--- src/rtl/rx_pkg.sv ---
// Shared constants and types for the receive-side instruction fetch stage.
package rx_pkg;

  // Byte positions inside a 64-bit program word.
  localparam int OPC = 0;
  localparam int DST = 1;
  localparam int SRC = 2;
  localparam int MOD = 3;
  localparam int IMM = 4;

  localparam int INT_OP_LIMIT_DEF = 120;
  localparam int PROG_LEN_DEF     = 256;
  localparam int REG_IDX_W        = 3;
  localparam int IMM_MAX_W        = 32;
  localparam int IDX_W            = 8;

  typedef enum logic [1:0] {
    ST_IDLE  = 2'd0,
    ST_RUN   = 2'd1,
    ST_DRAIN = 2'd2,
    ST_DONE  = 2'd3
  } rx_state_t;

  typedef struct packed {
    logic [7:0]           opcode;
    logic [6:0]           int_op;
    logic                 is_int;
    logic [REG_IDX_W-1:0] dst;
    logic [REG_IDX_W-1:0] src;
    logic                 src_eq_dst;
    logic [7:0]           mod;
    logic                 mem_l1;
    logic [IMM_MAX_W-1:0] imm;
    logic [IDX_W-1:0]     idx;
    logic                 last;
  } rx_instr_fields_t;

  function automatic logic [7:0] instr_byte(input logic [63:0] w, input int b);
    return w[b*8 +: 8];
  endfunction

endpackage

--- src/rtl/rx_skid_buf.sv ---
// Two-entry FIFO holding pre-split instruction fields; head entry drives the outputs directly.
// Latency: an entry pushed in cycle N is visible at the head in cycle N+1.
// Backpressure: pushes are dropped when full; occ_nxt lets the owner register its ready.
module rx_skid_buf #(
  parameter int W = 8
) (
  input  logic         clk,
  input  logic         rst,
  input  logic         push_vld,
  input  logic [W-1:0] push_dat,
  output logic         pop_vld,
  input  logic         pop_rdy,
  output logic [W-1:0] pop_dat,
  output logic [1:0]   occ_nxt
);

  logic [W-1:0] ent0_q;
  logic [W-1:0] ent1_q;
  logic [1:0]   occ_q;
  logic         do_push;
  logic         do_pop;

  assign do_pop  = pop_rdy && (occ_q != 2'd0);
  assign do_push = push_vld && (occ_q != 2'd2);
  assign occ_nxt = occ_q + {1'b0, do_push} - {1'b0, do_pop};
  assign pop_vld = (occ_q != 2'd0);
  assign pop_dat = ent0_q;

  always_ff @(posedge clk) begin
    if (rst) begin
      occ_q  <= 2'd0;
      ent0_q <= '0;
      ent1_q <= '0;
    end else begin
      occ_q <= occ_nxt;
      if (do_pop) begin
        // A full buffer cannot take a push, so only the one-entry case refills the head.
        if (occ_q == 2'd2) begin
          ent0_q <= ent1_q;
        end else if (do_push) begin
          ent0_q <= push_dat;
        end
      end else if (do_push) begin
        if (occ_q == 2'd0) begin
          ent0_q <= push_dat;
        end else begin
          ent1_q <= push_dat;
        end
      end
    end
  end

endmodule

--- src/rtl/rx_instr_fetch.sv ---
// Fetch stage ahead of decode_int: counts program words, splits and classifies fields.
// Latency: a word accepted in cycle N is presented in cycle N+1; 1 word/cycle sustained.
// Backpressure: 2-entry buffer absorbs stalls; in_ready_o is registered from next occupancy.
module rx_instr_fetch
  import rx_pkg::*;
#(
  parameter int PROG_LEN     = PROG_LEN_DEF,
  parameter int INT_OP_LIMIT = INT_OP_LIMIT_DEF,
  parameter int IMM_W        = IMM_MAX_W
) (
  input  logic                 clk_i,
  input  logic                 rst_i,
  input  logic                 start_i,
  input  logic                 in_valid_i,
  output logic                 in_ready_o,
  input  logic [63:0]          instr_i,
  output logic                 out_valid_o,
  input  logic                 out_ready_i,
  output logic [7:0]           opcode_o,
  output logic [6:0]           int_op_o,
  output logic                 is_int_o,
  output logic [2:0]           dst_o,
  output logic [2:0]           src_o,
  output logic                 src_eq_dst_o,
  output logic [7:0]           mod_o,
  output logic                 mem_l1_o,
  output logic [IMM_W-1:0]     imm_o,
  output logic [7:0]           idx_o,
  output logic                 last_o,
  output logic                 done_o
);

  localparam int CNT_W = (PROG_LEN > 1) ? $clog2(PROG_LEN) : 1;
  localparam logic [CNT_W-1:0] LAST_CNT = CNT_W'(PROG_LEN - 1);

  rx_state_t        state_q;
  rx_state_t        state_d;
  logic [CNT_W-1:0] cnt_q;
  logic             in_ready_q;
  logic             push;
  logic             pop;
  logic             head_vld;
  logic [1:0]       occ_nxt;
  rx_instr_fields_t enq_fields;
  rx_instr_fields_t head;
  logic [7:0]       opc_b;
  logic [7:0]       dst_b;
  logic [7:0]       src_b;
  logic [7:0]       mod_b;

  assign push = in_valid_i && in_ready_q;
  assign pop  = head_vld && out_ready_i;

  assign opc_b = instr_byte(instr_i, OPC);
  assign dst_b = instr_byte(instr_i, DST);
  assign src_b = instr_byte(instr_i, SRC);
  assign mod_b = instr_byte(instr_i, MOD);

  always_comb begin
    enq_fields            = '0;
    enq_fields.opcode     = opc_b;
    enq_fields.is_int     = ({24'd0, opc_b} < 32'(INT_OP_LIMIT));
    // Non-integer opcodes are zeroed so decode_int sees op 0; consumers gate on is_int.
    enq_fields.int_op     = enq_fields.is_int ? opc_b[6:0] : 7'd0;
    enq_fields.dst        = dst_b[REG_IDX_W-1:0];
    enq_fields.src        = src_b[REG_IDX_W-1:0];
    enq_fields.src_eq_dst = (dst_b[REG_IDX_W-1:0] == src_b[REG_IDX_W-1:0]);
    enq_fields.mod        = mod_b;
    enq_fields.mem_l1     = |mod_b[1:0];
    enq_fields.imm        = instr_i[IMM*8 +: IMM_MAX_W];
    enq_fields.idx        = IDX_W'(cnt_q);
    enq_fields.last       = (cnt_q == LAST_CNT);
  end

  rx_skid_buf #(
    .W($bits(rx_instr_fields_t))
  ) u_buf (
    .clk      (clk_i),
    .rst      (rst_i),
    .push_vld (push),
    .push_dat (enq_fields),
    .pop_vld  (head_vld),
    .pop_rdy  (out_ready_i),
    .pop_dat  (head),
    .occ_nxt  (occ_nxt)
  );

  always_comb begin
    state_d = state_q;
    case (state_q)
      ST_IDLE:  if (start_i) state_d = ST_RUN;
      ST_RUN:   if (push && (cnt_q == LAST_CNT)) state_d = ST_DRAIN;
      ST_DRAIN: if (occ_nxt == 2'd0) state_d = ST_DONE;
      ST_DONE:  if (start_i) state_d = ST_RUN;
      default:  state_d = ST_IDLE;
    endcase
  end

  always_ff @(posedge clk_i) begin
    if (rst_i) begin
      state_q    <= ST_IDLE;
      cnt_q      <= '0;
      in_ready_q <= 1'b0;
    end else begin
      state_q    <= state_d;
      in_ready_q <= (state_d == ST_RUN) && (occ_nxt != 2'd2);
      if (start_i && ((state_q == ST_IDLE) || (state_q == ST_DONE))) begin
        cnt_q <= '0;
      end else if (push) begin
        cnt_q <= cnt_q + CNT_W'(1);
      end
    end
  end

  assign in_ready_o   = in_ready_q;
  assign out_valid_o  = head_vld;
  assign done_o       = (state_q == ST_DONE);
  assign opcode_o     = head.opcode;
  assign int_op_o     = head.int_op;
  assign is_int_o     = head.is_int;
  assign dst_o        = head.dst;
  assign src_o        = head.src;
  assign src_eq_dst_o = head.src_eq_dst;
  assign mod_o        = head.mod;
  assign mem_l1_o     = head.mem_l1;
  assign imm_o        = head.imm[IMM_W-1:0];
  assign idx_o        = head.idx;
  assign last_o       = head.last;

  logic unused_pop;
  assign unused_pop = pop;

endmodule
--- config.mk ---
export PLATFORM = ihp-sg13g2
export DESIGN_NAME = rx_instr_fetch
export DESIGN_NICKNAME = d
export VERILOG_FILES = /design/src/rtl/rx_pkg.sv /design/src/rtl/rx_skid_buf.sv /design/src/rtl/rx_instr_fetch.sv
export SDC_FILE = /design/constraint.sdc
export NUM_CORES = 1
export LEC_CHECK = 0
export ABC_CLOCK_PERIOD_IN_PS = 1190
export BUFFER_PORTS_ARGS = -buffer_cell sg13g2_buf_2
export CAP_MARGIN = 20
export CELL_PAD_IN_SITES_DETAIL_PLACEMENT = 1
export CELL_PAD_IN_SITES_GLOBAL_PLACEMENT = 2
export CORE_MARGIN = 35
export CORE_UTILIZATION = 38
export CTS_BUF_LIST = sg13g2_buf_16
export CTS_CLUSTER_SIZE = 7
export DETAILED_ROUTE_END_ITERATION = 8
export PLACE_DENSITY_LB_ADDON = 0.1
export SETUP_SLACK_MARGIN = 0.4
export SYNTH_ARGS = -nofsm -noshare
export SYNTH_HDL_FRONTEND = slang
export SYNTH_SLANG_ARGS = --single-unit
--- constraint.sdc ---
create_clock -name clk_i -period 1.19 [get_ports clk_i]
set_input_delay 0.119 -clock clk_i [delete_from_list [all_inputs] [get_ports clk_i]]
set_output_delay 0.119 -clock clk_i [all_outputs]
set_load 0.05 [all_outputs]
* Word level (Yosys, flattened, before mapping)
Cells that the tools add are included.
** Cells by class
- Add/sub/neg operators :: 3
- Divide/modulo/power cells :: 0
- Reduce and logical (&&, ||, !) cells :: 19
- Bitwise operators :: 2
- Muxes and demuxes :: 10
- Multipliers :: 0
- Shift operators :: 0
- Order comparisons :: 1
- Equal/unequal tests :: 9
** Operator list (count)
- two-way mux 73 bit :: 5
- adder 8 x 1 -> 8 bit (second input constant) :: 1
- == test 8 bit (second input constant) :: 1
- < comparator 8 x 7 -> 1 bit (second input constant) :: 1
- nonzero test 2 bit :: 4
- two-way mux 7 bit :: 1
- == test 2 bit (second input constant) :: 3
- logical AND 1 bit :: 6
- logical NOT 2 bit :: 3
- two-way mux 2 bit :: 3
- case mux 2 bit (3 select lines) :: 1
- AND reduction 3 bit :: 2
- OR reduction 2 bit :: 3
- == test 2 x 1 -> 1 bit (second input constant) :: 2
- != test 2 bit (second input constant) :: 2
- == test 3 bit :: 1
- adder 2 x 1 -> 2 bit :: 1
- NOT 1 bit :: 2
- subtractor 2 x 1 -> 2 bit :: 1
- logical OR 1 bit :: 1
** Word-level totals
- Bits in latches :: 0
- Bits in read-only memories :: 0
- Memories kept :: 0
- RAM bits :: 0
- Bits in registers :: 159
- Output and inout bits :: 76
- Logic and storage cells :: 50

* Longest topological paths before layout
Gate-level depths: netlist (run 1).
- Word-level depth :: 9
- Gate-level depth with buffers :: 8
- Depth with buffers taken out :: 4

* Hierarchy
A second synthesis (run 1) with hierarchy kept.
** Unflattened totals
- Cells, all modules :: 818
- Area, all modules :: 15221.0 um^2
** By module, submodules not included
- rx_skid_buf :: times used 1, seq. area each 7250.3 um^2, area an instance 13992.7 um^2, cells an instance 739
- rx_instr_fetch :: times used 1, seq. area each 538.9 um^2, area an instance 1228.3 um^2, cells an instance 79

* Least setup slack after synthesis (run 1)
OpenSTA, ideal clock, no wires.
- Path kind :: register to register
- Start :: register u_buf.occ_q[1]
- End :: register u_buf.ent0_q[36] (netlist: u_buf.pop_dat[36])
- Setup time :: 0.126 ns
- Setup slack :: 0.016 ns
- Required time :: 1.064 ns
- Arrival time :: 1.048 ns
- Buffers on the path :: 3
- Stages on the path, launching flop included :: 8
- Path through :: dfrbpq_1 buf_8 or2_1 nand2b_2 buf_16 buf_16 a221oi_1 nor3_1
** On the way
- Longest elaborated chain between the ends :: 4
- Elaborated cells between the ends (all ways) :: 12
** Ends and longest elaborated chain
- start, declared :: RTL line rx_skid_buf.sv:19 : logic [1:0] occ_q;
- start signal, assigned :: RTL line rx_skid_buf.sv:35 : occ_q <= occ_nxt;
- nonzero test 2 bit *
- named net out_valid_o :: RTL line rx_instr_fetch.sv:17 : output logic out_valid_o,
- logical AND 1 bit * :: RTL line rx_skid_buf.sv:23 : assign do_pop = pop_rdy && (occ_q != 2'd0);
- nonzero test 2 bit (no source line)
- AND reduction 3 bit (no source line)
- end signal, assigned :: RTL line rx_skid_buf.sv:39 : ent0_q <= ent1_q;
- end signal, assigned :: RTL line rx_skid_buf.sv:41 : ent0_q <= push_dat;
- end signal, assigned :: RTL line rx_skid_buf.sv:45 : ent0_q <= push_dat;
- end, declared :: RTL line rx_skid_buf.sv:17 : logic [W-1:0] ent0_q;
Mark *: on every way through the listed nets, which the timed path passes. The rest lies on a longest branch.
A chain may end at the register's enable or synchronous reset.

* Final worst setup path (run 1)
- Start :: register u_buf.occ_q[1]
- End :: register u_buf.ent0_q[52] (netlist: u_buf.pop_dat[52])
** On the way
- Longest elaborated chain between the ends :: 4
- Elaborated cells between the ends (all ways) :: 12
** Ends and longest elaborated chain (RTL line)
- != test 2 bit / nonzero test 2 bit (equally long branches) :: rx_skid_buf.sv:24, rx_skid_buf.sv:23
- logical AND 1 bit (on tied branches) :: rx_skid_buf.sv:24, rx_skid_buf.sv:23
- nonzero test 2 bit (no source line)
- AND reduction 3 bit (no source line)
Several ways; a longest one is shown, not always the timed one.

==> flow_metrics.env, run 1 <==
export IMPL_cts_buffers=49
export IMPL_finalNetCount=1403
export IMPL_dpl_instance_area_mm2=0.0177
export IMPL_whs_endpoint="u_buf.ent1_q[27]$_SDFFE_PP0P_"
export IMPL_clock_fmax_mhz=854
export IMPL_min_from="instr_i[50]"
export IMPL_yosys_area_top_type="dfrbpq_1"
export IMPL_grt_usage_pct=7.14
export IMPL_ys_seq_area_share_pct=52.5
export IMPL_diodes=0
export IMPL_cts_max_path_buffers=3
export IMPL_worstReg2RegEnd="u_buf.pop_dat[52]$_SDFFE_PP0P_"
export IMPL_routed_wl_um=41200
export IMPL_synth_warnings=1
export IMPL_nWellTaps=0
export IMPL_worstMarginPinSlew_ps=293
export IMPL_synth_commonest_cells="dfrbpq_1 (159), nand2_1 (151), nor3_1 (133), a21oi_1 (75), a221oi_1 (72)"
export IMPL_syn_area_per_cell_um2=17.5
export IMPL_vias=7470
export IMPL_drv_fanout=1
export IMPL_hpwl_um=29200
export IMPL_final_cells=1334
export IMPL_drc=0
export IMPL_initial_utilization_pct=39.0
export IMPL_p_leak_nw=1010
export IMPL_drt_wirelength_per_cell_um=30.9
export IMPL_final_max_slew_viol_count=0
export IMPL_num_rows=51
export IMPL_portBuffers=134
export IMPL_synth_area_top_cells="dfrbpq_1 (53%), nor3_1 (8.1%), nand2_1 (7.4%)"
export IMPL_core_mm2=0.0380
export IMPL_viasPerCell=5.60
export IMPL_status="finished with violations"
export IMPL_netlist_area_mm2=0.0148
export IMPL_clkTransAtPathRegs_ps=20
export IMPL_grt_start_max_net_pins=17
export IMPL_post_route_period_util_pct=98.4
export IMPL_die_x_um=268
export IMPL_maxCapViolCount=0
export IMPL_period_needed_ps=1170
export IMPL_yosys_register_bits=159
export IMPL_worst_setup_path_start_kind="register"
export IMPL_antenna_found_initial=0
export IMPL_drt_iter0_markers=374
export IMPL_hold_viol=0
export IMPL_area_growth_synth_to_final_pct=61.7
export IMPL_grt_pass1_wl_um=59300
export IMPL_fin_skew_ps=3.25
export IMPL_drt_first_pass_iters=4
export IMPL_cts_htree_levels=5
export IMPL_failed_checks="fanout limit"
export IMPL_crit_type="register to register"
export IMPL_synthMostInstantiatedCell="dfrbpq_1"
export IMPL_p_per_area_mw_per_mm2=735
export IMPL_grt_ovfl_total=0
export IMPL_die_h_um=268
export IMPL_die_area_mm2=0.0716
export IMPL_clock_sinks=159
export IMPL_setup_viol=0
export IMPL_cts_root_buf="buf_16"
export IMPL_hold_depth=3
export IMPL_rr_startpoint="u_buf.occ_q[1]$_SDFF_PP0_"
export IMPL_place_congestion=0.523
export IMPL_vdd_drop_max_uv=10500
export IMPL_drive_gt1_share_pct=39.0
export IMPL_cp_max_fo=6
export IMPL_place_inst=1205
export IMPL_worstPathRequired_ps=1350
export IMPL_rsz0062_at_grt="yes"
export IMPL_fin_setup_tns_ps=0
export IMPL_hold_class="input pin to register"
export IMPL_cp_end_kind="register"
export IMPL_reg2reg_depth=6
export IMPL_ys_types=36
export IMPL_r2r_slack_ps=20
export IMPL_ant_nets=0
export IMPL_ioPinCount=145
export IMPL_hold_ws_ps=24.8
export IMPL_insertion_delay_ps=290
export IMPL_synthCells=846
export IMPL_fin_area_mm2=0.0240
export IMPL_worstPathArrival_ps=1330
export IMPL_slew_headroom_pct=88.3
export IMPL_cts_tree="done"
export IMPL_grt_pass1_vias=8153
export IMPL_ys_flop_type="dfrbpq_1"
export IMPL_yosysTopAreaCellShare_pct=52.5
==> where the power goes <==
part	total [mW]	switching [mW]	internal, mW
logic	1.84	1.00	0.835
registers	7.65	0.0924	7.55
clock network	8.16	2.19	5.96
total	17.6	3.29	14.3
==> worst max path at each step <==
stage,end,slack (ps),start,depth (start not counted)
floorplan,u_buf.pop_dat[36]$_SDFFE_PP0P_,80,u_buf.occ_q[0]$_SDFF_PP0_,7
global placement,u_buf.pop_dat[37]$_SDFFE_PP0P_,-30,in_valid_i,7
detailed placement,u_buf.pop_dat[35]$_SDFFE_PP0P_,-30,u_buf.occ_q[0]$_SDFF_PP0_,6
CTS,u_buf.pop_dat[52]$_SDFFE_PP0P_,60,u_buf.occ_q[1]$_SDFF_PP0_,6
global route,u_buf.pop_dat[52]$_SDFFE_PP0P_,-30,u_buf.occ_q[0]$_SDFF_PP0_,6
finish,u_buf.pop_dat[52]$_SDFFE_PP0P_,20,u_buf.occ_q[1]$_SDFF_PP0_,6
==> placed cells by master (no fill, tap or decap), types with 3 or more instances in the layout <==
cell type,Yosys,final
dfrbpq_1,159,153
tiehi,1,159
buf_1,25,72
dfrbpq_2,0,6
nand2_1,151,42
nor2_2,2,6
nor4_2,0,6
buf_16,8,96
buf_4,11,53
nand4_1,3,3
nand3_1,11,11
a21oi_1,75,8
nor3_2,1,9
buf_8,21,54
inv_1,15,17
a221oi_1,72,72
dlygate4sd3_1,0,40
a22oi_1,10,10
nor3_1,133,125
and2_1,65,63
buf_2,27,105
nand2_2,0,109
o21ai_1,3,3
xnor2_1,11,11
nor2_1,16,12
a21oi_2,1,68
==> worst max-delay path, cell delays in order (launching register included) <==
cell	delay, ps
dfrbpq_2	200
or2_2	160
nand2b_2	140
buf_8	110
buf_16	80
a221oi_1	260
nor3_2	80
==> through the flow <==
step	setup WS (ps)	total power, mW	util [%]
3_5_place_dp	-26.7	9.08	46.6
3_3_place_gp	-30.4	9.07	46.6
4_1_cts	56.3	17.5	58.7
2_1_floorplan	80.7	8.63	-
6_report	18.9	17.6	63.1
5_1_grt	-32.4	18.1	63.1
==> metal layers <==
layer	part of all wire, %	vias up	routed length (um)	global-route usage [%]
Metal1	-	3940	-	-
Metal2	55	3439	22700	17.4
Metal3	44	91	18000	11.7
Metal4	1.5	0	611	0.0469
Metal5	0	-	0	0
==> area by class of cell <==
type	instances	area, um^2
flip-flops and latches	159	7800
repair buffers	371	6300
clock inverters	2	10.9
fillers	2225	14000
clock buffers	49	2220
multi-input cells	578	6410
tie cells	159	1150
inverters	16	88.9
==> flip-flops by register name, summed over array words and instances (netlist names) <==
signal / flops
u_buf.pop_dat: 73
u_buf.occ_q: 2
in_ready_o: 1
u_buf.ent1_q: 73
cnt_q: 8
state_q: 2
==> cells by family after synthesis <==
group                     share of synthesized area (%)
and+or+nand+nor                                    22.9
AOI/OAI and AO/OA                                  12.8
DFF                                                52.5
buffers and inverters                              10.3
xor gates and xnor gates                           1.27
muxes                                             0.122
other                                            0.0489
==> repair_timing <==
item | 4_1_cts | 5_1_grt
hold endpoints to repair | 40 | 0
setup buffers | 24 | 14
setup endpoints to repair | 173 | 209
gates resized for setup | 206 | 196
hold buffers | 40 | 0
pin swaps | 51 | 113
No activity file was read; power rests on OpenSTA's default activity.
==> inputs of run 2 (changes only) <==
ABC_AREA = 1   (was default)
BUFFER_PORTS_ARGS = -buffer_cell sg13g2_buf_1   (was -buffer_cell sg13g2_buf_2)
CORE_UTILIZATION = 36   (was 38)
CTS_CLUSTER_SIZE = default   (was 7)
==> run 2 against run 1 <==
Net effect:
- the flow still finishes with violations (fanout limit)
- critical path depth up 4
- power down 3.1%
- via count down 8.0%
- clock-buffer cell count unchanged
- clock skew up 3.7 ps
- largest cell class unchanged
- largest power group unchanged
==> flow_metrics.env, run 2 <==
export IMPL_status="finished with violations"
export IMPL_failed_checks="fanout limit"
export IMPL_nWellTaps=0
export IMPL_drt_wirelength_per_cell_um=26.8
export IMPL_drc=0
export IMPL_muxShareOfSynthArea_pct=0
export IMPL_slew_headroom_pct=90.5
export IMPL_nFillCells=2218
export IMPL_grt_pass1_vias=7466
export IMPL_crit_type="register to register"
export IMPL_synthMostInstantiatedCell="a21oi_1"
export IMPL_period_needed_ps=1070
export IMPL_final_max_slew_viol_count=0
export IMPL_worstPathArrival_ps=1230
export IMPL_cts_buffers=49
export IMPL_cts_max_path_buffers=3
export IMPL_maxCapViolCount=0
export IMPL_insertion_delay_ps=290
export IMPL_die_x_um=262
export IMPL_post_route_period_util_pct=89.9
export IMPL_clkTransAtPathRegs_ps=20
export IMPL_yosys_register_bits=159
export IMPL_viasPerCell=5.23
export IMPL_cp_slowest_cell="dfrbpq_2"
export IMPL_synth_compound_area_share_pct=23.0
export IMPL_yosysTopAreaCellShare_pct=58.4
export IMPL_hold_class="input pin to register"
export IMPL_netlist_area_mm2=0.0133
export IMPL_slowest_delay_ps=190
export IMPL_path_buf_inv=5
export IMPL_clock_fmax_mhz=934
export IMPL_place_congestion=0.513
export IMPL_drt_first_pass_iters=4
export IMPL_cp_max_fo=7
export IMPL_p_sw_mw=3.01
export IMPL_ys_seq_area_share_pct=58.4
export IMPL_fin_skew_ps=6.97
export IMPL_internal_power_mw=14.1
export IMPL_worstPathRequired_ps=1350
export IMPL_synthCells=818
export IMPL_cts_root_buf="buf_16"
export IMPL_cp_end_kind="register"
export IMPL_antenna_found_initial=0
export IMPL_die_h_um=262
export IMPL_synth_commonest_cells="a21oi_1 (197), dfrbpq_1 (159), o21ai_1 (136), nand2_1 (89), inv_1 (80)"
export IMPL_portBuffers=134
export IMPL_cts_htree_levels=5
export IMPL_worst_setup_path_start_kind="register"
export IMPL_setup_viol=0
export IMPL_final_cells=1314
export IMPL_yosys_area_top_type="dfrbpq_1"
export IMPL_p_clk_share_pct=47.5
export IMPL_crit_chain="inv_4 -> nand2b_1 -> nand2_2 -> o21ai_1 -> buf_4 -> inv_8 -> buf_16 -> buf_16 -> o21ai_1 -> a21oi_1"
export IMPL_p_sw_share_pct=17.6
export IMPL_vias=6874
export IMPL_grt_busiest_layer="Metal2"
export IMPL_synth_xor_area_share_pct=0.545
export IMPL_cp_top_family="buffers and inverters"
export IMPL_drt_iter0_markers=242
export IMPL_use_metal2_pct=16.6
export IMPL_grtUsagemetal3_pct=10.5
export IMPL_synthSimpleGateAreaFrac_pct=10.1
export IMPL_grtUsagemetal4_pct=0
export IMPL_place_inst=1162
export IMPL_fin_setup_tns_ps=0
export IMPL_seq_power_share_pct=44.4
export IMPL_num_rows=50
export IMPL_hpwl_um=25000
export IMPL_worstMarginPinSlew_ps=238
export IMPL_ant_nets=0
export IMPL_grt_pass1_wl_um=52900
export IMPL_power_frac_comb_pct=8.0
export IMPL_cts_tree="done"
export IMPL_p_per_area_mw_per_mm2=768
export IMPL_ys_flop_type="dfrbpq_1"
export IMPL_grt_ovfl_total=0
export IMPL_clock_sinks=159
export IMPL_routed_wl_um=35300
export IMPL_ys_types=24
export IMPL_core_mm2=0.0363
export IMPL_drive_gt1_share_pct=25.0
export IMPL_final_common_cell="a21oi_1"
export IMPL_syn_area_per_cell_um2=16.3
export IMPL_initial_utilization_pct=36.7
export IMPL_grt_usage_pct=6.62
export IMPL_rsz0062_at_grt="yes"
export IMPL_hold_viol=0
export IMPL_area_growth_synth_to_final_pct=67.0
export IMPL_ioPinCount=145
export IMPL_drv_fanout=1
export IMPL_diodes=0
export IMPL_synth_warnings=1
export IMPL_layout_common_cells="a21oi_1 (168), tiehi (159), dfrbpq_1 (149)"
export IMPL_die_area_mm2=0.0689
export IMPL_grt_start_max_net_pins=17
export IMPL_vdd_drop_max_uv=30300
export IMPL_finalNetCount=1383
export IMPL_p_leak_nw=986
export IMPL_synth_comb_area_leader="compound AO/OA/AOI/OAI gates"
export IMPL_synth_area_top_cells="dfrbpq_1 (58%), a21oi_1 (13%), o21ai_1 (9.3%)"
-- run 2: metal layers --
layer   part of all wire (%)  routed length [um]
Metal2                    55               19600
Metal3                    44               15400
Metal4                  0.81                 284
Metal5                     0                   0
-- run 2: metrics by stage --
stage          hold WS [ps]  area (um^2)  power [mW]  worst slack (ps)  utilization (%)
4_1_cts                2.74        21100        17.0               147             58.1
3_5_place_dp            278        16100        8.57              27.2             44.3
3_3_place_gp            280        16100        8.56              52.0             44.3
5_1_grt               0.240        22300        17.6              29.9             61.3
2_1_floorplan           218        15000        8.26              50.7                -
6_report               26.5        22300        17.1               120             61.3
-- run 2: final timing paths --
check / start / slack (ps) / cells past startpoint / endpoint
worst max register to register: u_buf.occ_q[1]$_SDFF_PP0_ / 120 / 10 / u_buf.pop_dat[43]$_SDFFE_PP0P_
worst min-delay path: instr_i[45] / 30 / 3 / u_buf.ent1_q[22]$_SDFFE_PP0P_
worst max-delay path: u_buf.occ_q[1]$_SDFF_PP0_ / 120 / 10 / u_buf.pop_dat[43]$_SDFFE_PP0P_
worst min register to register: u_buf.ent1_q[41]$_SDFFE_PP0P_ / 290 / 2 / u_buf.ent1_q[41]$_SDFFE_PP0P_
-- run 2: power by group through the flow --
| stage | Clock [mW] | Sequential (mW) | Combinational [mW] |
|---|---|---|---|
| 2_1_floorplan | 0 | 7.88 | 0.375 |
| 3_3_place_gp | 0 | 7.62 | 0.948 |
| 3_5_place_dp | 0 | 7.62 | 0.952 |
| 4_1_cts | 8.22 | 7.58 | 1.22 |
| 5_1_grt | 8.48 | 7.60 | 1.49 |
| 6_report | 8.13 | 7.59 | 1.37 |
-- run 2: logic make-up after synthesis --
logic type             Yosys count
buffers and inverters          146
AND/OR/NAND/NOR                171
AO/OA/AOI/OAI                  336
other                            1
XOR/XNOR                         5
flip-flops                     159
-- run 2: area by class of cell --
type	count	area, um^2	area share, %
clock buffer	49	2220	9.99
clock inverter	2	10.9	0.0489
inverter	83	495	2.23
multi-input combinational	512	4810	21.6
sequential	159	7810	35.1
tie	159	1150	5.19
timing repair buffer	350	5750	25.8
-- run 2: worst min-delay path, cell delays in order --
cell and delay (ps):
buf_1 60, inv_1 40, a21oi_1 50
-- run 2: repair_timing --
item,in CTS,in global routing
endpoints found under the setup margin,233,218
hold buffers,28,0
pin swaps,52,42
setup buffers,49,24
gates resized for setup,287,131
endpoints found under the hold margin,28,0
==> inputs of run 3 (changes only) <==
ABC_CLOCK_PERIOD_IN_PS = 930   (was 1190)
CORE_MARGIN = default   (was 35)
CORE_UTILIZATION = 33   (was 36)
clock period = 0.93 ns   (was 1.19 ns; I/O delays follow)
==> run 3 against run 2 <==
Net effect:
- sequential power is 29% higher
- sequential share of layout area is 1.4 points lower
- largest cell class unchanged
- the flow finishes with violations (fanout limit, setup timing)
- clock skew is 2.7 ps lower
- cell count is 7.9% higher
- hold slack better by 4.5 ps
- power is 30% higher
- die area is 19% lower
- highest routed layer unchanged
==> flow_metrics.env, run 3 (same netlist as run 2, synthesis figures left out) <==
export IMPL_layout_common_cells="buf_1 (215), a21oi_1 (174), tiehi (159)"
export IMPL_grt_ovfl_total=0
export IMPL_crit_type="register to register"
export IMPL_final_max_slew_viol_count=0
export IMPL_reg2reg_depth=9
export IMPL_finalNetCount=1487
export IMPL_diodes=0
export IMPL_fin_setup_tns_ps=-15440
export IMPL_setup_viol=149
export IMPL_place_congestion=0.483
export IMPL_pre_cts_slack_ps=-168
export IMPL_hpwl_um=24200
export IMPL_worstMarginPinSlew_ps=203
export IMPL_rsz0062_at_grt="yes"
export IMPL_slew_headroom_pct=91.9
export IMPL_post_route_period_util_pct=118
export IMPL_drc=0
export IMPL_die_x_um=236
export IMPL_initial_utilization_pct=33.8
export IMPL_cp_slowest_cell="dfrbpq_2"
export IMPL_vdd_drop_max_uv=25200
export IMPL_cts_tree="done"
export IMPL_grt_usage_pct=8.23
export IMPL_worstPathRequired_ps=1090
export IMPL_vias=7143
export IMPL_cts_htree_levels=5
export IMPL_p_leak_nw=1110
export IMPL_cp_max_fo=8
export IMPL_ioPinCount=145
export IMPL_core_mm2=0.0394
export IMPL_clock_fmax_mhz=909
export IMPL_wl_metal4_um=218
export IMPL_die_h_um=236
export IMPL_cp_end_kind="register"
export IMPL_grt_start_max_net_pins=17
export IMPL_total_power_mw=22.2
export IMPL_cts_root_buf="buf_16"
export IMPL_routed_wl_um=35500
export IMPL_num_rows=52
export IMPL_cts_max_path_buffers=3
export IMPL_drt_first_pass_iters=4
export IMPL_drt_iter0_markers=215
export IMPL_drive_gt1_share_pct=27.9
export IMPL_slowest_delay_ps=190
export IMPL_final_cells=1418
export IMPL_antenna_found_initial=0
export IMPL_nWellTaps=0
export IMPL_hold_depth=3
export IMPL_portBuffers=134
export IMPL_status="finished with violations"
export IMPL_hold_class="input pin to register"
export IMPL_hold_viol=0
export IMPL_grt_pass1_vias=8036
export IMPL_fin_ws_ps=-170
export IMPL_final_common_cell="buf_1"
export IMPL_grt_pass1_wl_um=53400
export IMPL_drt_metal2_wl_um=20200
export IMPL_path_depth=9
export IMPL_p_per_area_mw_per_mm2=946
export IMPL_worstPathArrival_ps=1260
export IMPL_drt_wirelength_per_cell_um=25.1
export IMPL_insertion_delay_ps=290
export IMPL_cp_top_family="buffers and inverters"
export IMPL_nFillCells=2454
export IMPL_maxCapViolCount=0
export IMPL_viasPerCell=5.04
export IMPL_drv_fanout=1
export IMPL_hold_ws_ps=31.1
export IMPL_worst_setup_path_start_kind="register"
export IMPL_die_area_mm2=0.0557
export IMPL_path_buf_inv=5
export IMPL_place_inst=1209
export IMPL_ant_nets=0
export IMPL_crit_chain="inv_4 -> nor2_2 -> buf_1 -> nand2_2 -> buf_2 -> buf_8 -> buf_8 -> a21oi_1 -> a21oi_1"
export IMPL_dr_wl_metal3_um=15100
export IMPL_area_growth_synth_to_final_pct=76.4
export IMPL_clkTransAtPathRegs_ps=20
export IMPL_clock_sinks=159
export IMPL_cts_buffers=49
export IMPL_period_needed_ps=1100
export IMPL_fin_skew_ps=4.32
export IMPL_failed_checks="fanout limit, setup timing"
-- run 3: layout make-up --
cell class	count	area, um^2	area share, %
clock inverters	2	10.9	0.0463
multi-input cells	512	4760	20.3
flip-flops and latches	159	7930	33.7
clock buffers	49	2220	9.45
tie cells	159	1150	4.91
inverters	83	484	2.06
repair buffers	454	6950	29.5
-- run 3: worst reg2reg max path, stage by stage (launching register included) --
cell      delay [ps]
dfrbpq_2         190
inv_4             30
nor2_2            80
buf_1             90
nand2_2           90
buf_2            110
buf_8             90
buf_8             90
a21oi_1          100
a21oi_1           90
-- run 3: per-stage QoR --
step | utilization, % | area, um^2
5_1_grt | 59.6 | 23500
3_3_place_gp | 43.2 | 17100
2_1_floorplan | - | 15000
3_5_place_dp | 43.3 | 17100
4_1_cts | 56.1 | 22100
6_report | 59.6 | 23500
-- run 3: worst paths after layout --
kind,startpoint,to,slack (ps)
min,instr_i[25],u_buf.ent1_q[43]$_SDFFE_PP0P_,30
min reg2reg,u_buf.ent1_q[1]$_SDFFE_PP0P_,u_buf.ent1_q[1]$_SDFFE_PP0P_,290
max reg2reg,u_buf.occ_q[1]$_SDFF_PP0_,u_buf.pop_dat[54]$_SDFFE_PP0P_,-170
max,u_buf.occ_q[1]$_SDFF_PP0_,u_buf.pop_dat[54]$_SDFFE_PP0P_,-170
-- run 3: layer usage --
metal   vias up  track usage, %  share of wire (%)
Metal5        -               0                  0
Metal4        0               0               0.61
Metal3       39            13.4                 43
Metal2     3187            20.2                 57
Metal1     3917               -                  -
-- run 3: timing repair --
item	in CTS	in global routing
endpoints found under the hold margin	47	0
pin swaps	27	46
setup endpoints to repair	235	235
hold buffers	41	0
cloned	0	0
gates resized for setup	328	110
setup buffers	61	56
-- run 3: where the power goes --
part	total [mW]	internal (mW)	switching, mW
Combinational	2.03	1.01	1.02
Sequential	9.80	9.67	0.132
Clock	10.4	7.63	2.79
